--- config.mk ---
export PLATFORM = asap7
export DESIGN_NAME = symbol_gen
export DESIGN_NICKNAME = d
export VERILOG_FILES = /design/src/rtl/symbol_gen.sv
export SDC_FILE = /design/constraint.sdc
export NUM_CORES = 1
export LEC_CHECK = 0
export BUFFER_PORTS_ARGS = -buffer_cell BUFx4_ASAP7_75t_R
export CAP_MARGIN = 20
export CORE_MARGIN = 2.5
export CORE_UTILIZATION = 45
export CORNER = TC
export DETAILED_ROUTE_END_ITERATION = 8
export PLACE_DENSITY = 0.65
export SETUP_SLACK_MARGIN = 5.0
export SLEW_MARGIN = 20
export SYNTH_ARGS = -nofsm -noshare
export SYNTH_HDL_FRONTEND = slang
export SYNTH_SLANG_ARGS = --single-unit
--- constraint.sdc ---
# times in ps, capacitances in fF
create_clock -name clk -period 400 [get_ports clk]
set_input_delay 60 -clock clk [delete_from_list [all_inputs] [get_ports clk]]
set_output_delay 60 -clock clk [all_outputs]
set_load 0.5 [all_outputs]
--- src/rtl/symbol_gen.sv ---
// symbol_gen -- serial symbol transmitter.
//
// Each accepted symbol (level, length) is driven on tx_out for exactly `length`
// clock cycles. A one-entry pending register sits behind the active symbol so
// consecutive symbols can run back-to-back with no idle gap.
//
// Ports
//   clk, rst_n    clock, asynchronous active-low reset
//   sym_vld/rdy   request handshake; transfer when sym_vld & sym_rdy
//   sym_lvl       level to drive for the symbol
//   sym_len       symbol length in cycles (LEN_W bits, unsigned)
//   sym_last      symbol ends a frame
//   tx_out        registered serial line output (IDLE_LVL when idle)
//   tx_busy       a symbol is being driven
//   sym_done      pulse on the final cycle of every symbol
//   frame_done    pulse on the final cycle of a symbol with sym_last=1
//   len_err       pulse the cycle after accepting a symbol shorter than MIN_LEN
//   udr_err       pulse in the first idle cycle after a non-last symbol ran dry
module symbol_gen #(
  parameter int   LEN_W       = 16,
  parameter logic IDLE_LVL    = 1'b1,
  parameter int   MIN_LEN     = 1,
  parameter int   END_OF_LIST = 1
) (
  input  logic             clk,
  input  logic             rst_n,
  input  logic             sym_vld,
  output logic             sym_rdy,
  input  logic             sym_lvl,
  input  logic [LEN_W-1:0] sym_len,
  input  logic             sym_last,
  output logic             tx_out,
  output logic             tx_busy,
  output logic             sym_done,
  output logic             frame_done,
  output logic             len_err,
  output logic             udr_err
);

  // A zero-length symbol would never reach its final cycle.
  if (MIN_LEN < 1 || END_OF_LIST < 0) begin : g_param_chk
    $error("symbol_gen: MIN_LEN must be >= 1");
  end

  typedef enum logic {IDLE, SEND} state_t;

  state_t           state_q;
  logic [LEN_W-1:0] cnt_q;
  logic             tx_out_q;
  logic             act_last_q;
  logic             pend_vld_q;
  logic             pend_lvl_q;
  logic [LEN_W-1:0] pend_len_q;
  logic             pend_last_q;
  logic             sym_rdy_q;
  logic             len_err_q;
  logic             udr_err_q;

  logic acc, len_ok, take, last_cyc, pend_fill;

  assign acc       = sym_vld & sym_rdy_q;
  assign len_ok    = sym_len >= LEN_W'(MIN_LEN);
  assign take      = acc & len_ok;              // short symbols are dropped here
  assign last_cyc  = (state_q == SEND) && (cnt_q == LEN_W'(1));
  assign pend_fill = (state_q == SEND) && !last_cyc && take;

  always_ff @(posedge clk or negedge rst_n) begin
    if (!rst_n) begin
      state_q     <= IDLE;
      cnt_q       <= '0;
      tx_out_q    <= IDLE_LVL;
      act_last_q  <= 1'b0;
      pend_vld_q  <= 1'b0;
      pend_lvl_q  <= 1'b0;
      pend_len_q  <= '0;
      pend_last_q <= 1'b0;
      sym_rdy_q   <= 1'b1;
      len_err_q   <= 1'b0;
      udr_err_q   <= 1'b0;
    end else begin
      len_err_q <= acc & ~len_ok;
      udr_err_q <= 1'b0;
      // Ready drops as the pending slot fills and stays low for one extra cycle
      // after it drains, so it never reads high while the slot is occupied.
      sym_rdy_q <= ~(pend_vld_q | pend_fill);
      case (state_q)
        IDLE: begin
          if (take) begin
            state_q    <= SEND;
            cnt_q      <= sym_len;
            tx_out_q   <= sym_lvl;
            act_last_q <= sym_last;
          end
        end
        SEND: begin
          if (last_cyc) begin
            if (pend_vld_q) begin
              cnt_q      <= pend_len_q;
              tx_out_q   <= pend_lvl_q;
              act_last_q <= pend_last_q;
              pend_vld_q <= 1'b0;
            end else if (take) begin
              cnt_q      <= sym_len;
              tx_out_q   <= sym_lvl;
              act_last_q <= sym_last;
            end else begin
              state_q   <= IDLE;
              cnt_q     <= '0;
              tx_out_q  <= IDLE_LVL;
              udr_err_q <= ~act_last_q;
            end
          end else begin
            cnt_q <= cnt_q - LEN_W'(1);
            if (take) begin
              pend_vld_q  <= 1'b1;
              pend_lvl_q  <= sym_lvl;
              pend_len_q  <= sym_len;
              pend_last_q <= sym_last;
            end
          end
        end
        default: state_q <= IDLE;
      endcase
    end
  end

  assign sym_rdy    = sym_rdy_q;
  assign tx_out     = tx_out_q;
  assign tx_busy    = (state_q == SEND);
  assign sym_done   = last_cyc;
  assign frame_done = last_cyc & act_last_q;
  assign len_err    = len_err_q;
  assign udr_err    = udr_err_q;

endmodule

Word-level counts from Yosys, hierarchy flattened. Cells that the tools add are included.

Register bits: 41. Bits of input ports: 21. Word-level logic and storage cells: 58.

Add/subtract/negate cells: 1. Order comparisons: 1. Eq/ne operators: 3. Multiplexer cells: 24. Bitwise logic cells: 10. Reduce and logical (&&, ||, !) cells: 8.

Operator list (count): 2-to-1 mux 16 bit (4); case mux 16 bit (2 select lines) (1); == test 16 x 1 -> 1 bit, second input constant (1); greater-or-equal comparator 16 x 1 -> 1 bit, second input constant (1); 2-to-1 mux 1 bit (16); subtractor 16 x 1 -> 16 bit, second input constant (1); case mux 1 bit (2 select lines) (3); inverter 1 bit (5); AND 1 bit (4); AND reduction 2 bit (2); logical AND 1 bit (3); AND reduction 3 bit (1); inequality test 2 x 1 -> 1 bit, second input constant (1); inequality test 2 bit, second input constant (1); nonzero test 2 bit (1); logical NOT 1 bit (1); bitwise OR 1 bit (1).

Logic depth before layout (Yosys ltp). Gate-level depths: netlist of the first run.

Depth after elaboration: 7. Depth in mapped cells: 7. Depth with buffers taken out: 5.

Least setup slack after synthesis of the first run. OpenSTA, ideal clock, no wires.

Kind: register -> output. Start: reg cnt_q[2]. End: out frame_done. Data arrival time: 244.8 ps. Data required time: 340.0 ps. Path slack: 95.2 ps. Cell stages (with the launch flop): 6. Path through: DFFASRHQNx1 > AND4x2 > AND5x2 > AND3x1 > BUFx3 > AND2x2.

Cells in the longest elaborated chain, start to end: 3.

RTL lines: from (decl) (RTL line 48) `logic [LEN_W-1:0] cnt_q;`; from (signal assigned) (RTL line 90) `cnt_q <= sym_len;`; from (signal assigned) (RTL line 98) `cnt_q <= pend_len_q;`; from (signal assigned) (RTL line 103) `cnt_q <= sym_len;`; == test 16 x 1 -> 1 bit (RTL line 64) `assign last_cyc = (state_q == SEND) && (cnt_q == LEN_W'(1));`; logical AND 1 bit (RTL line 64); net sym_done (RTL line 34) `output logic sym_done,`; AND 1 bit (RTL line 131) `assign frame_done = last_cyc & act_last_q;`; to (decl) (RTL line 35) `output logic frame_done,`.

The timed path passes the listed nets, and every way through them passes these cells.

Final worst setup path of the first run.
Start: reg cnt_q[6]. End: out frame_done.

Cells in the longest elaborated chain, start to end: 3.

RTL lines (RTL line): == test 16 x 1 -> 1 bit (64); logical AND 1 bit (64); AND 1 bit (131).

Every way passes these cells.

==> results.txt, run 1 <==
* Status: finished, final reports clean
* CP Class: reg2out
- Reg-to-reg endpoint: pend_len_q[15]$_DFFE_PN0P_
- Of all nets on the critical path, the largest fanout is 6.
* Power Density: 5422 mW/mm^2
* Post-synthesis xor/xnor area fraction: 2.796%
- Cell variety after synth: 40
- Among cell families on the critical path, the largest total delay comes from simple AND/OR/NAND/NOR gates.
* Cell mode on critical path: AND3x1_ASAP7_75t_R
- STA puts the critical path data required time at 340 ps.
- Slowest-stage cell, CP: DFFASRHQNx1_ASAP7_75t_R
- Cells fill 54.06% of the core in the end.
- The number of endpoints with negative hold slack in the final report was 0.
* Total wirelength of the detailed-routed design: 970 um
* Total number of placement rows: 34
- RSZ-0062 raised after global routing: false
* Average wire per standard cell: 2.240 um
* Number of remaining DRC errors: 0
- Post-Layout Inst Area: 46.63 um^2
* Buf/Inv on CP: 1
* Area delta synth->final: 16.12%
* Tightest Hold Check Type: in2async
* Synthesized area per cell: 0.1343 um^2
- Series of cell instances along the critical path: AND4x1 -> AND3x1 -> AND3x1 -> AND2x2 -> BUFx4
* Fraction of final layout cells sized beyond drive strength 1: 28.49%
* Synthesized instance count: 299
- WP data arrival: 317 ps
- Clock latency on the worst-skew pair, taken at its later pin, is 55 ps.
* Maximum clock frequency: 2655 MHz
- Drt initial violations: 78
* Type of origin of the critical path: flip-flop
* Switching power as a share of total power: 32.04%
* Post-layout worst setup margin: 23.34 ps
- Final worst path period share: 94.17%
- Buffers placed on the I/O ports in this run total 27.
* Die H: 14.45 um
* Post-CTS sizing: 0
* Sink Count: 41
- Final Critical Period: 376.7 ps
* Leakage: 38.87 nW
- Width of the chip: 14.45 um
- By area, the combinational part of the netlist is dominated by simple AND/OR/NAND/NOR gates.
* Initial Utilization: 46.55%
- Startpoint of the worst register-to-register path: cnt_q[3]$_DFFE_PN0P_
- Via count of the first global-routing pass: 2805
- Placed Cells incl. Taps: 420
- Setup violations remaining at the end of the flow were counted as 0.
- In this run the register-to-register setup slack is 52 ps.
- Detailed-placement wirelength estimate: 700.1 um
* # nets final: 385
* Router iterations before antenna repair: 4
* Layout filler cell count: 517
- Clock tree from TritonCTS: done
- Die Outline Area: 208.7 um^2
- At the end of routability-driven placement, the weighted congestion stood at 0.5522.
* Clock Tree Root: BUFx2_ASAP7_75t_R
- The count of nets left with antenna violations once routing finished came out at 0.
* Sequential power share: 49.9%
* Internal cell power: 0.1718 mW
* Ratio of routed vias to standard cells: 7.335
- STA classifies the critical path endpoint as an output port.
* Longest Clk Path Bufs: 2
- Placement-stage cell area: 45.50 um^2
- After Yosys synthesis, and, or, nand and nor cells account for 25.09% of the synthesized area.
* Ant diodes: 0
- Clock tree synthesis inserted a total of 5 buffers.
- Logic gate share of total power: 24.8%
* Total chip power: 0.2528 mW
* Total count of max-transition violations in the final report: 0
* Number of cells on the worst reg-to-reg path: 6
* Warning count from the yosys run: 1
- WHS: 15.38 ps
* Number of flip-flops and latches in the synthesized netlist: 41
* MaxCap Viol Count: 0
- Total number of vias: 3176
- Total routing resource utilization after global routing: 5.534%
- 28 I/O pins were placed.
* Largest net degree at the start of global routing: 42
- The analysis attributes to net switching a power of 0.08099 mW.
- Transition at the pin with the smallest max-transition slack: 109.4 ps
- Setup_tns: 0 ps
- Compound-cell area share of the yosys netlist: 24.91%
- Clock network fraction of total power: 25.2%
* Post-synth ARST share: 100.0%
* Top_reg_cell synth: DFFASRHQNx1_ASAP7_75t_R
- The largest single stage delay on the critical path is 81 ps.
* Pre-CTS worst setup slack: 48.33 ps
* Clock transition at path regs: 38 ps
- H-tree depth: 2
- Setup clock skew after layout: 6.490 ps
* Proportion of synthesized chip area in sequential cells: 38.71%
* Non-filler cells, final: 433
- Adder and majority cell fraction of the synthesized area: 0%
- The worst pin sits at a relative slew slack of 65.83%.
* Global-route wire length before repair: 1.512 mm
* Core area: 86.26 um^2
- The synthesized netlist occupies a cell area of 40.15 um^2.
* VDD IR-drop max: 1.439 mV
- Sum of overflow across all layers after global routing: 0
## power groups by stage
stage / sequential, mW / combinational (mW) / clock (mW)
2_1_floorplan: 0.129 / 0.0465 / 0
3_3_place_gp: 0.130 / 0.0624 / 0
3_5_place_dp: 0.130 / 0.0621 / 0
4_1_cts: 0.126 / 0.0626 / 0.0649
5_1_grt: 0.127 / 0.0662 / 0.0687
6_report: 0.126 / 0.0628 / 0.0638
## flip-flops by register name, summed over array words and instances, names as in the netlist
name / flops
act_last_q: 1
udr_err: 1
pend_vld_q: 1
sym_rdy: 1
pend_len_q: 16
cnt_q: 16
tx_out: 1
pend_last_q: 1
tx_busy: 1
len_err: 1
pend_lvl_q: 1
## layer usage
layer | routed length [um] | vias up | GRT usage (%)
M3 | 447 | 222 | 10.38
M2 | 365 | 1766 | 13.40
M6 | 0 | 0 | 0
M5 | 36 | 0 | 1.524
M4 | 121 | 25 | 1.627
M7 | 0 | - | 0
M1 | - | 1163 | -
## worst max-delay path by stage
stage / start / to / slack, ps / cells past startpoint
5_1_grt: cnt_q[6]$_DFFE_PN0P_ / frame_done / 7 / 5
2_1_floorplan: cnt_q[2]$_DFFE_PN0P_ / frame_done / 95 / 5
6_report: cnt_q[6]$_DFFE_PN0P_ / frame_done / 23 / 5
3_3_place_gp: cnt_q[3]$_DFFE_PN0P_ / pend_len_q[2]$_DFFE_PN0P_ / 54 / 5
3_5_place_dp: cnt_q[2]$_DFFE_PN0P_ / pend_len_q[5]$_DFFE_PN0P_ / 48 / 5
4_1_cts: cnt_q[3]$_DFFE_PN0P_ / frame_done / 7 / 5
## area by class of cell
| type | count | area [um^2] | share of cell area (%) |
|---|---|---|---|
| clock buffer | 7 | 0.6124 | 1.313 |
| clock inverter | 1 | 0.07290 | 0.1563 |
| multi-input combinational | 197 | 21.20 | 45.47 |
| timing repair buffer | 37 | 3.630 | 7.786 |
| tap | 68 | 1.983 | 4.253 |
| sequential | 41 | 15.54 | 33.33 |
| inverter | 41 | 1.793 | 3.846 |
| tie | 41 | 1.793 | 3.846 |
## cell usage after synthesis, drive strengths merged (2+ instances only)
library cell / n / area [um^2]
AND3: 40 / 3.616
BUF: 19 / 1.575
NAND3: 3 / 0.6124
AND5: 3 / 0.5249
XOR2: 2 / 0.3208
AND2: 14 / 1.225
AO21: 28 / 2.479
OR3: 5 / 0.4374
OA211: 5 / 0.5832
OR2: 5 / 0.4374
OA22: 7 / 1.021
NAND2: 2 / 0.2333
OR4: 9 / 0.9185
AOI21: 12 / 1.400
DFFASRHQN: 41 / 15.54
AND4: 15 / 1.545
INV: 41 / 1.793
XNOR2: 5 / 0.8019
AO32: 10 / 1.166
OA21: 11 / 1.123
OAI21: 6 / 0.6998
NOR2: 6 / 0.5249
## logic make-up after synthesis
logic type | count (synthesis)
AO/OA/AOI/OAI | 88
XOR/XNOR | 7
buffers and inverters | 60
flip-flops | 41
other | 1
AND/OR/NAND/NOR | 102
## repair_timing
action,4_1_cts,5_1_grt
setup buffers,4,1
endpoints found under the setup margin,1,1
hold buffers,0,0
endpoints found under the hold margin,0,0
pin swaps,0,1
## cell usage in the layout (no fill, tap or decap), types with 2 or more instances in the layout
| cell type | netlist | routed |
|---|---|---|
| XOR2x2_ASAP7_75t_R | 2 | 2 |
| NAND3x1_ASAP7_75t_R | 2 | 2 |
| XNOR2x2_ASAP7_75t_R | 5 | 5 |
| OAI21x1_ASAP7_75t_R | 6 | 6 |
| OA211x2_ASAP7_75t_R | 5 | 5 |
| TIEHIx1_ASAP7_75t_R | 1 | 41 |
| OA21x2_ASAP7_75t_R | 11 | 11 |
| AO21x2_ASAP7_75t_R | 2 | 2 |
| OR2x2_ASAP7_75t_R | 5 | 5 |
| BUFx4_ASAP7_75t_R | 0 | 27 |
| OR3x1_ASAP7_75t_R | 5 | 5 |
| AO21x1_ASAP7_75t_R | 26 | 26 |
| BUFx2_ASAP7_75t_R | 10 | 6 |
| AOI21x1_ASAP7_75t_R | 12 | 12 |
| AND2x2_ASAP7_75t_R | 14 | 14 |
| DFFASRHQNx1_ASAP7_75t_R | 41 | 41 |
| AND3x1_ASAP7_75t_R | 39 | 39 |
| INVx1_ASAP7_75t_R | 41 | 41 |
| BUFx3_ASAP7_75t_R | 8 | 10 |
| AO32x1_ASAP7_75t_R | 10 | 10 |
| OR4x1_ASAP7_75t_R | 9 | 9 |
| NOR2x1_ASAP7_75t_R | 6 | 6 |
| AND4x1_ASAP7_75t_R | 14 | 14 |
| OA22x2_ASAP7_75t_R | 7 | 7 |
| AND5x1_ASAP7_75t_R | 2 | 2 |
Note: power is estimated with default switching activity, not from simulation.
==> run 2, diff against run 1 <==
--- a/config.mk
+++ b/config.mk
@@ -8,10 +8,11 @@
 export BUFFER_PORTS_ARGS = -buffer_cell BUFx4_ASAP7_75t_R
 export CAP_MARGIN = 20
 export CORE_MARGIN = 2.5
-export CORE_UTILIZATION = 45
+export CORE_UTILIZATION = 53
 export CORNER = TC
 export DETAILED_ROUTE_END_ITERATION = 8
-export PLACE_DENSITY = 0.65
+export MAX_ROUTING_LAYER = M5
+export PLACE_DENSITY = 0.74
 export SETUP_SLACK_MARGIN = 5.0
 export SLEW_MARGIN = 20
 export SYNTH_ARGS = -nofsm -noshare
==> run 2 against run 1 <==
Effect of this change: sequential power is essentially flat; sequential share of layout area up 0.21 points; clock skew fell by 0.72 ps; via count grew 0.60%; flip-flop and latch count did not move; total power fell by 1.1%; die area is 10% lower; clock-buffer cell count is 1 lower; clock power fell by 5.2%; largest power group unchanged.
==> results.txt, run 2 (same netlist as run 1, synthesis figures left out) <==
- The run finished with clean final reports.
* Reported net switching power: 0.07939 mW (-2.0%)
* Detailed-placement wirelength estimate: 680.8 um (-2.8%)
- MaxCap Viol Count: 0 (unchanged)
- Routability congestion estimate: 0.6348 (+15%)
* Ant diodes: 0 (unchanged)
* Reg2Reg Setup Slack: 36 ps (-16 ps)
- Ratio of routed vias to standard cells: 7.518 (+2.5%)
- From synthesis to final layout, the design area changed by 15.40%.
- The number of H-tree levels is 2 (unchanged).
- # nets final: 385 (unchanged)
- The die outline height came to 13.70 um (-5.1%).
- Number of cells on the worst reg-to-reg path: 6 (unchanged)
- Kind of capture point of the worst setup path: output port
- The remaining number of nets flagged by the antenna check after routing is 0 (unchanged).
- Logic gate share of total power: 25.2% (+0.4 points)
- STA classifies the critical path startpoint as a flip-flop.
* Total wirelength of the detailed-routed design: 939 um (-3.2%)
- Pre-CTS worst setup slack: 36.36 ps (-11.97 ps)
- I/O Pins: 28 (unchanged)
* Tightest Hold Check Type: in2async
- Total number of placement rows: 31 (-8.8%)
* Post-layout worst setup margin: 19.11 ps (-4.231 ps)
- The final critical-path share of the clock period came to 95.22% (+1.1 points).
- The cell sitting at the root of the clock tree is a BUFx2_ASAP7_75t_R.
- The transition time at the pin with the least slew margin is 121.7 ps (+12.35 ps).
- Number of port buffers: 27 (unchanged)
- The full die area is 187.8 um^2 (-10%).
- TritonCTS built the clock tree.
* TritonCTS buffer count: 5 (unchanged)
- The static leakage came to 38.80 nW (-0.20%).
* Sum of overflow across all layers after global routing: 0 (unchanged)
- Max-slew headroom at the worst pin: 61.97% (-3.9 points)
* Router iterations before antenna repair: 4 (unchanged)
- The instance count after placement with tap cells included is 414 (-1.4%).
- Reg-to-reg endpoint: pend_len_q[5]$_DFFE_PN0P_
- The number of buffers between clock root and the deepest sink is 2 (unchanged).
- Startpoint of the worst register-to-register path: cnt_q[3]$_DFFE_PN0P_
- The data required time of the worst path is 340 ps (about the same).
- The endpoint arrival time on the critical path is 321 ps (+4 ps).
- The share of power burned in the clock network came to 24.2% (-1.0 points).
- Max FO, Critical Path: 6 (unchanged)
* Maximum clock frequency: 2625 MHz (-1.1%)
- The overall fraction of global-route tracks in use was 7.722% (+2.2 points).
* Total of hold buffers inserted after clock tree synthesis: 0 (unchanged)
- The initial cell density of the core is 55.52% (+9.0 points).
* Power Density: 5395 mW/mm^2 (-0.49%)
* Setup clock skew after layout: 5.768 ps (-0.7224 ps)
- The proportion of layout cells with a drive suffix above 1 came to 28.10% (-0.39 points).
* Highest-count cells in the layout ignoring fill and taps: INVx1_ASAP7_75t_R (41), DFFASRHQNx1_ASAP7_75t_R (41), TIEHIx1_ASAP7_75t_R (41)
- Average wire per standard cell: 2.209 um (-1.4%)
- The residual DRC count came to 0 (unchanged).
* Largest net degree at the start of global routing: 42 (unchanged)
* Width of the chip: 13.70 um (-5.1%)
* Switching power as a share of total power: 31.76% (-0.28 points)
- The core area came to 72.32 um^2 (-16%).
- The final setup violation count is 0 (unchanged).
* Clock transition at path regs: 35 ps (-3 ps)
* Total count of max-transition violations in the final report: 0 (unchanged)
- Setup_tns: 0 ps (unchanged)
* Global-route wire length before repair: 1.492 mm (-1.3%)
- The count of non-filler cells in the finished layout is 425 (-1.8%).
* CP Class: reg2out
- The largest registers in the layout are cnt_q x16, pend_len_q x16.
* RSZ-0062 raised after global routing: false
- Internal cell power: 0.1706 mW (-0.70%)
- The share of total power in sequential cells was 50.6% (+0.7 points).
- The minimum clock period is 380.9 ps (+4.231 ps).
- The maximum ir drop on the vdd rail came to 1.797 mV (+25%).
- Drt initial violations: 129 (+65%)
- Clock insertion delay at the later pin of the skew report: 54 ps (about the same)
* Total number of vias: 3195 (+0.60%)
- Sink Count: 41 (unchanged)
- Via count of the first global-routing pass: 2826 (+0.75%)
- The number of endpoints with negative hold slack in the final report is 0 (unchanged).
run 2: cell types whose count changed in the layout (fill, tap and decap cells not counted):
cell,previous run,this run
BUFx2_ASAP7_75t_R,6,5
BUFx8_ASAP7_75t_R,1,0
INVx3_ASAP7_75t_R,1,0
BUFx10_ASAP7_75t_R,0,1
run 2: routing by layer:
layer  GRT usage, %  wire length [um]  up-vias
M1                -                 -     1161
M6                -                 0        0
M4            1.815               113       37
M2            13.83               337     1736
M7                -                 0        -
M3            11.51               455      261
M5            1.617                33        0
run 2: layout make-up:
| class | count | area, um^2 |
|---|---|---|
| multi-input cells | 197 | 21.20 |
| repair buffers | 37 | 3.630 |
| well taps | 62 | 1.808 |
| clock buffers | 6 | 0.5686 |
| fillers | 401 | 25.98 |
| flip-flops and latches | 41 | 15.54 |
| tie cells | 41 | 1.793 |
| inverters | 41 | 1.793 |
run 2: critical path, cell delays in order (launching register included):
cell	delay, ps
DFFASRHQNx1_ASAP7_75t_R	80
AND4x1_ASAP7_75t_R	53
AND3x1_ASAP7_75t_R	42
AND3x1_ASAP7_75t_R	42
AND2x2_ASAP7_75t_R	27
BUFx4_ASAP7_75t_R	22
run 2: worst max-delay path by stage:
stage	slack (ps)	from	cells past startpoint	to
2_1_floorplan	95	cnt_q[2]$_DFFE_PN0P_	5	frame_done
3_3_place_gp	38	cnt_q[2]$_DFFE_PN0P_	5	pend_len_q[0]$_DFFE_PN0P_
3_5_place_dp	36	cnt_q[2]$_DFFE_PN0P_	5	pend_len_q[1]$_DFFE_PN0P_
4_1_cts	8	cnt_q[3]$_DFFE_PN0P_	5	frame_done
5_1_grt	9	cnt_q[6]$_DFFE_PN0P_	5	frame_done
6_report	19	cnt_q[6]$_DFFE_PN0P_	5	frame_done
run 2: power by group through the flow:
| stage | registers [mW] | logic [mW] | clock network [mW] |
|---|---|---|---|
| 2_1_floorplan | 0.129 | 0.0465 | 0 |
| 3_3_place_gp | 0.130 | 0.0615 | 0 |
| 3_5_place_dp | 0.130 | 0.0619 | 0 |
| 4_1_cts | 0.127 | 0.0623 | 0.0610 |
| 5_1_grt | 0.127 | 0.0663 | 0.0649 |
| 6_report | 0.127 | 0.0629 | 0.0605 |
run 2: what timing repair did:
action	CTS	global route
pin swaps	0	1
gates resized for setup	0	0
setup buffers	4	1
cloned	0	0
endpoints found under the setup margin	1	1
run 2: stage by stage:
step / utilization, % / total power [mW] / cell area (um^2) / hold slack [ps]
2_1_floorplan: - / 0.1758 / 41.90 / 33.33
3_3_place_gp: 62.68 / 0.1913 / 45.33 / 57.47
3_5_place_dp: 62.68 / 0.1921 / 45.33 / 58.40
4_1_cts: 63.95 / 0.2499 / 46.25 / 19.48
5_1_grt: 64.07 / 0.2586 / 46.34 / 14.73
6_report: 64.07 / 0.2500 / 46.34 / 15.97
==> run 3, diff against run 2 <==
--- a/config.mk
+++ b/config.mk
@@ -5,6 +5,7 @@
 export SDC_FILE = /design/constraint.sdc
 export NUM_CORES = 1
 export LEC_CHECK = 0
+export ABC_AREA = 1
 export BUFFER_PORTS_ARGS = -buffer_cell BUFx4_ASAP7_75t_R
 export CAP_MARGIN = 20
 export CORE_MARGIN = 2.5
==> run 3 against run 2 <==
Effect of this change: largest power group unchanged; global-route usage fell by 0.78 points; combinational power fell by 75%; critical path type unchanged; synthesized area increased by 12%; utilization down 1.4 points; synthesized cell count grew 16%; worst hold slack better by 0.18 ps; die area grew 7.2%.
==> results.txt, run 3 <==
- The full die area was 201.4 um^2 (+7.2%).
- Cell variety after synth: 27 (-33%)
- Leading post-synthesis cells by instance count: NAND2x1_ASAP7_75t_R (64), DFFASRHQNx1_ASAP7_75t_R (41), NOR2x1_ASAP7_75t_R (37), INVx1_ASAP7_75t_R (30), AOI21x1_ASAP7_75t_R (29)
- RSZ-0062 raised after global routing: false
- Synthesized area per cell: 0.1290 um^2 (-3.9%)
- Core area: 81.31 um^2 (+12%)
* Synthesized instance count: 347 (+16%)
* Area fraction in and, or, nand and nor cells after synthesis: 36.54% (+11 points)
- In this run the worst setup path terminates at frame_done.
* Number of flip-flops and latches in the synthesized netlist: 41 (unchanged)
- Final Critical Period: 376.9 ps (-3.953 ps)
- The final-layout setup total negative slack was 0 ps (unchanged).
- The worst setup path is launched from a flip-flop.
- The xor and xnor area share after synthesis was 0% (-2.8 points).
- Total chip power: 0.1586 mW (-37%)
* Maximum clock frequency: 2653 MHz (+1.0%)
- CP Class: reg2out
- Router iterations before antenna repair: 4 (unchanged)
* Sequential power share: 52.8% (+2.2 points)
- The clock sink count was 41 (unchanged).
* Reported net switching power: 0.05054 mW (-36%)
* Clock Tree Root: BUFx2_ASAP7_75t_R
* Switching power as a share of total power: 31.87% (+0.11 points)
* Largest registers: cnt_q x16, pend_len_q x16
- By instance count, the leading cell after synthesis is NAND2x1_ASAP7_75t_R.
- Warning count from the yosys run: 1 (unchanged)
* Total of hold buffers inserted after clock tree synthesis: 0 (unchanged)
* Ratio of routed vias to standard cells: 6.409 (-15%)
- The total of fill cells in the finished design was 483 (+20%).
- Ant diodes: 0 (unchanged)
- Post-synth ARST share: 100.0% (unchanged)
* Average wire per standard cell: 1.792 um (-19%)
- The library cells used most frequently in the layout, excluding fill and tap cells, are NAND2x1_ASAP7_75t_R (64), DFFASRHQNx1_ASAP7_75t_R (41), TIEHIx1_ASAP7_75t_R (41).
- The residual DRC count came to 0 (unchanged).
- By area, the combinational part of the netlist is dominated by simple AND/OR/NAND/NOR gates.
- The overall fraction of global-route tracks in use is 6.942% (-0.78 points).
* Number of port buffers: 27 (unchanged)
- Total number of placement rows: 33 (+6.5%)
- Sum of overflow across all layers after global routing: 0 (unchanged)
- The register-to-register setup slack was 37 ps (about the same).
- The number of nets at the end of the flow came to 431 (+12%).
- Clock transition at path regs: 39 ps (+4 ps)
* Clock insertion delay at the later pin of the skew report: 55 ps (about the same)
- Max FO, Critical Path: 5 (-1)
- The worst register-to-register path ends at pend_len_q[5]$_DFFE_PN0P_.
- Relative to the synthesized area, the layout overhead comes to 13.90%.
- The post-synthesis cell area came to 44.78 um^2 (+12%).
- Clock network fraction of total power: 37.3% (+13 points)
- The number of buffers between clock root and the deepest sink is 2 (unchanged).
- Logic gate share of total power: 9.9% (-15 points)
* Startpoint of the worst register-to-register path: cnt_q[0]$_DFFE_PN0P_
* H-tree depth: 2 (unchanged)
- Transition at the pin with the smallest max-transition slack: 199.7 ps (+77.95 ps)
- Kind of capture point of the worst setup path: output port
- Proportion of synthesized chip area in sequential cells: 34.71% (-4.0 points)
- Top_reg_cell synth: DFFASRHQNx1_ASAP7_75t_R
- Leading post-synthesis cells by cell area: DFFASRHQNx1_ASAP7_75t_R (35%), NAND2x1_ASAP7_75t_R (13%), AOI21x1_ASAP7_75t_R (7.6%), NOR2x1_ASAP7_75t_R (7.2%), OAI21x1_ASAP7_75t_R (6.5%)
- The area share of the leading cell type in the synthesized netlist is 34.71% (-4.0 points).
- Status: finished, final reports clean
- Total number of vias: 3057 (-4.3%)
* Number of post-CTS setup repair buffers: 0 (-4)
- Number of cells on the worst reg-to-reg path: 9 (+3)
* Width of the chip: 14.19 um (+3.6%)
* Routability congestion estimate: 0.5880 (-7.4%)
* Number of routed nets with antenna violations: 0 (unchanged)
* Required time of the critical path: 340 ps (about the same)
- Die H: 14.19 um (+3.6%)
- Max-slew headroom at the worst pin: 37.61% (-24 points)
- The most critical setup path has its startpoint at cnt_q[9]$_DFFE_PN0P_.
* Leakage: 43.25 nW (+11%)
* Post-CTS sizing: 0 (unchanged)
- VDD IR-drop max: 1.083 mV (-40%)
- Cell type with the largest total area after synthesis: DFFASRHQNx1_ASAP7_75t_R
- Adder and majority cell fraction of the synthesized area: 0% (unchanged)
* Compound-cell area share of the yosys netlist: 22.34% (-2.6 points)
* I/O Pins: 28 (unchanged)
- The starting DRC count in detailed routing came to 69 (-47%).
- The global-route wire length before repair was 1.394 mm (-6.6%).
- Power Density: 3110 mW/mm^2 (-42%)
- The wire length after detailed routing came to 855 um (-8.9%).
- The final setup violation count was 0 (unchanged).
- The initial cell density of the core was 55.06% (-0.46 points).
* Area of combinational cells with multiple inputs: 26.36 um^2 (+24%)
- Commonest non-fill, non-tap cell in the layout: NAND2x1_ASAP7_75t_R
- Via count of the first global-routing pass: 2870 (+1.6%)
- The final HPWL from detailed placement is 646.4 um (-5.1%).
- Largest net degree at the start of global routing: 42 (unchanged)
- In this run the worst hold path is classified as in2async.
* Final worst path period share: 94.23% (-0.99 points)
- The count of max-cap constraint violations was 0 (unchanged).
- Clock tree from TritonCTS: done
- Internal cell power: 0.1080 mW (-37%)
* Fraction of final layout cells sized beyond drive strength 1: 20.44% (-7.7 points)
- The total count of max-transition violations in the final report is 0 (unchanged).
* TritonCTS buffer count: 5 (unchanged)
- The endpoint arrival time on the critical path came to 317 ps (-4 ps).
- Area of all sequential standard cells: 15.54 um^2 (unchanged)
- Setup clock skew after layout: 5.863 ps (+0.09538 ps)
* Fin. Hold Viols: 0 (unchanged)
run 3: worst min path at each step:
stage,from,endpoint,slack [ps],cells after the start
finish,rst_n,udr_err$_DFF_PN0_,16,1
global route,rst_n,act_last_q$_DFFE_PN0P_,13,1
CTS,rst_n,udr_err$_DFF_PN0_,17,1
detailed placement,tx_out$_DFFE_PN1P_,tx_out$_DFFE_PN1P_,68,3
global placement,tx_out$_DFFE_PN1P_,tx_out$_DFFE_PN1P_,67,3
floorplan,rst_n,sym_rdy$_DFF_PN1_,33,0
run 3: metal layers:
metal | vias up | share of wire (%) | track usage (%) | wire, um
M3 | 136 | 49 | 10.34 | 419
M4 | 25 | 8.5 | 1.829 | 73
M7 | - | 0 | - | 0
M1 | 1212 | - | - | -
M6 | 0 | 0 | - | 0
M5 | 0 | 3.5 | 1.479 | 30
M2 | 1684 | 39 | 12.28 | 331
run 3: stage by stage:
step	std cells	hold WS [ps]	util (%)	worst slack (ps)	cell area [um^2]
after floorplan	387	33.33	-	97.06	46.52
after global placement	469	66.83	61.99	50.23	50.40
after detailed placement	469	68.08	61.99	44.72	50.40
after CTS	477	16.68	62.72	21.76	51.00
after global routing	477	13.17	62.72	7.544	51.00
final	477	16.15	62.72	23.06	51.00
run 3: cell type report:
cell class,instances,share of cell area (%)
timing repair buffer,33,6.661
tie,41,3.516
tap,66,3.774
multi-input combinational,257,51.69
inverter,31,2.716
sequential,41,30.47
clock inverter,1,0.1715
clock buffer,7,1.001
run 3: cell families after synthesis:
| group | after synthesis |
|---|---|
| AO/OA/AOI/OAI | 91 |
| buffers and inverters | 48 |
| flip-flops | 41 |
| other | 1 |
| AND/OR/NAND/NOR | 166 |
run 3: power by group through the flow:
stage | clock network (mW) | registers (mW) | logic [mW]
after floorplan | 0 | 0.0871 | 0.00476
after global placement | 0 | 0.0870 | 0.0155
after detailed placement | 0 | 0.0870 | 0.0155
after CTS | 0.0598 | 0.0838 | 0.0156
after global routing | 0.0639 | 0.0837 | 0.0166
final | 0.0592 | 0.0837 | 0.0157
run 3: worst max-delay path: stages, from the launching register on:
cell                     delay [ps]
DFFASRHQNx1_ASAP7_75t_R          78
NAND2x1_ASAP7_75t_R              33
NOR3x1_ASAP7_75t_R               26
AND2x2_ASAP7_75t_R               31
INVx1_ASAP7_75t_R                13
NOR2x1_ASAP7_75t_R               25
AND2x2_ASAP7_75t_R               29
BUFx4_ASAP7_75t_R                25
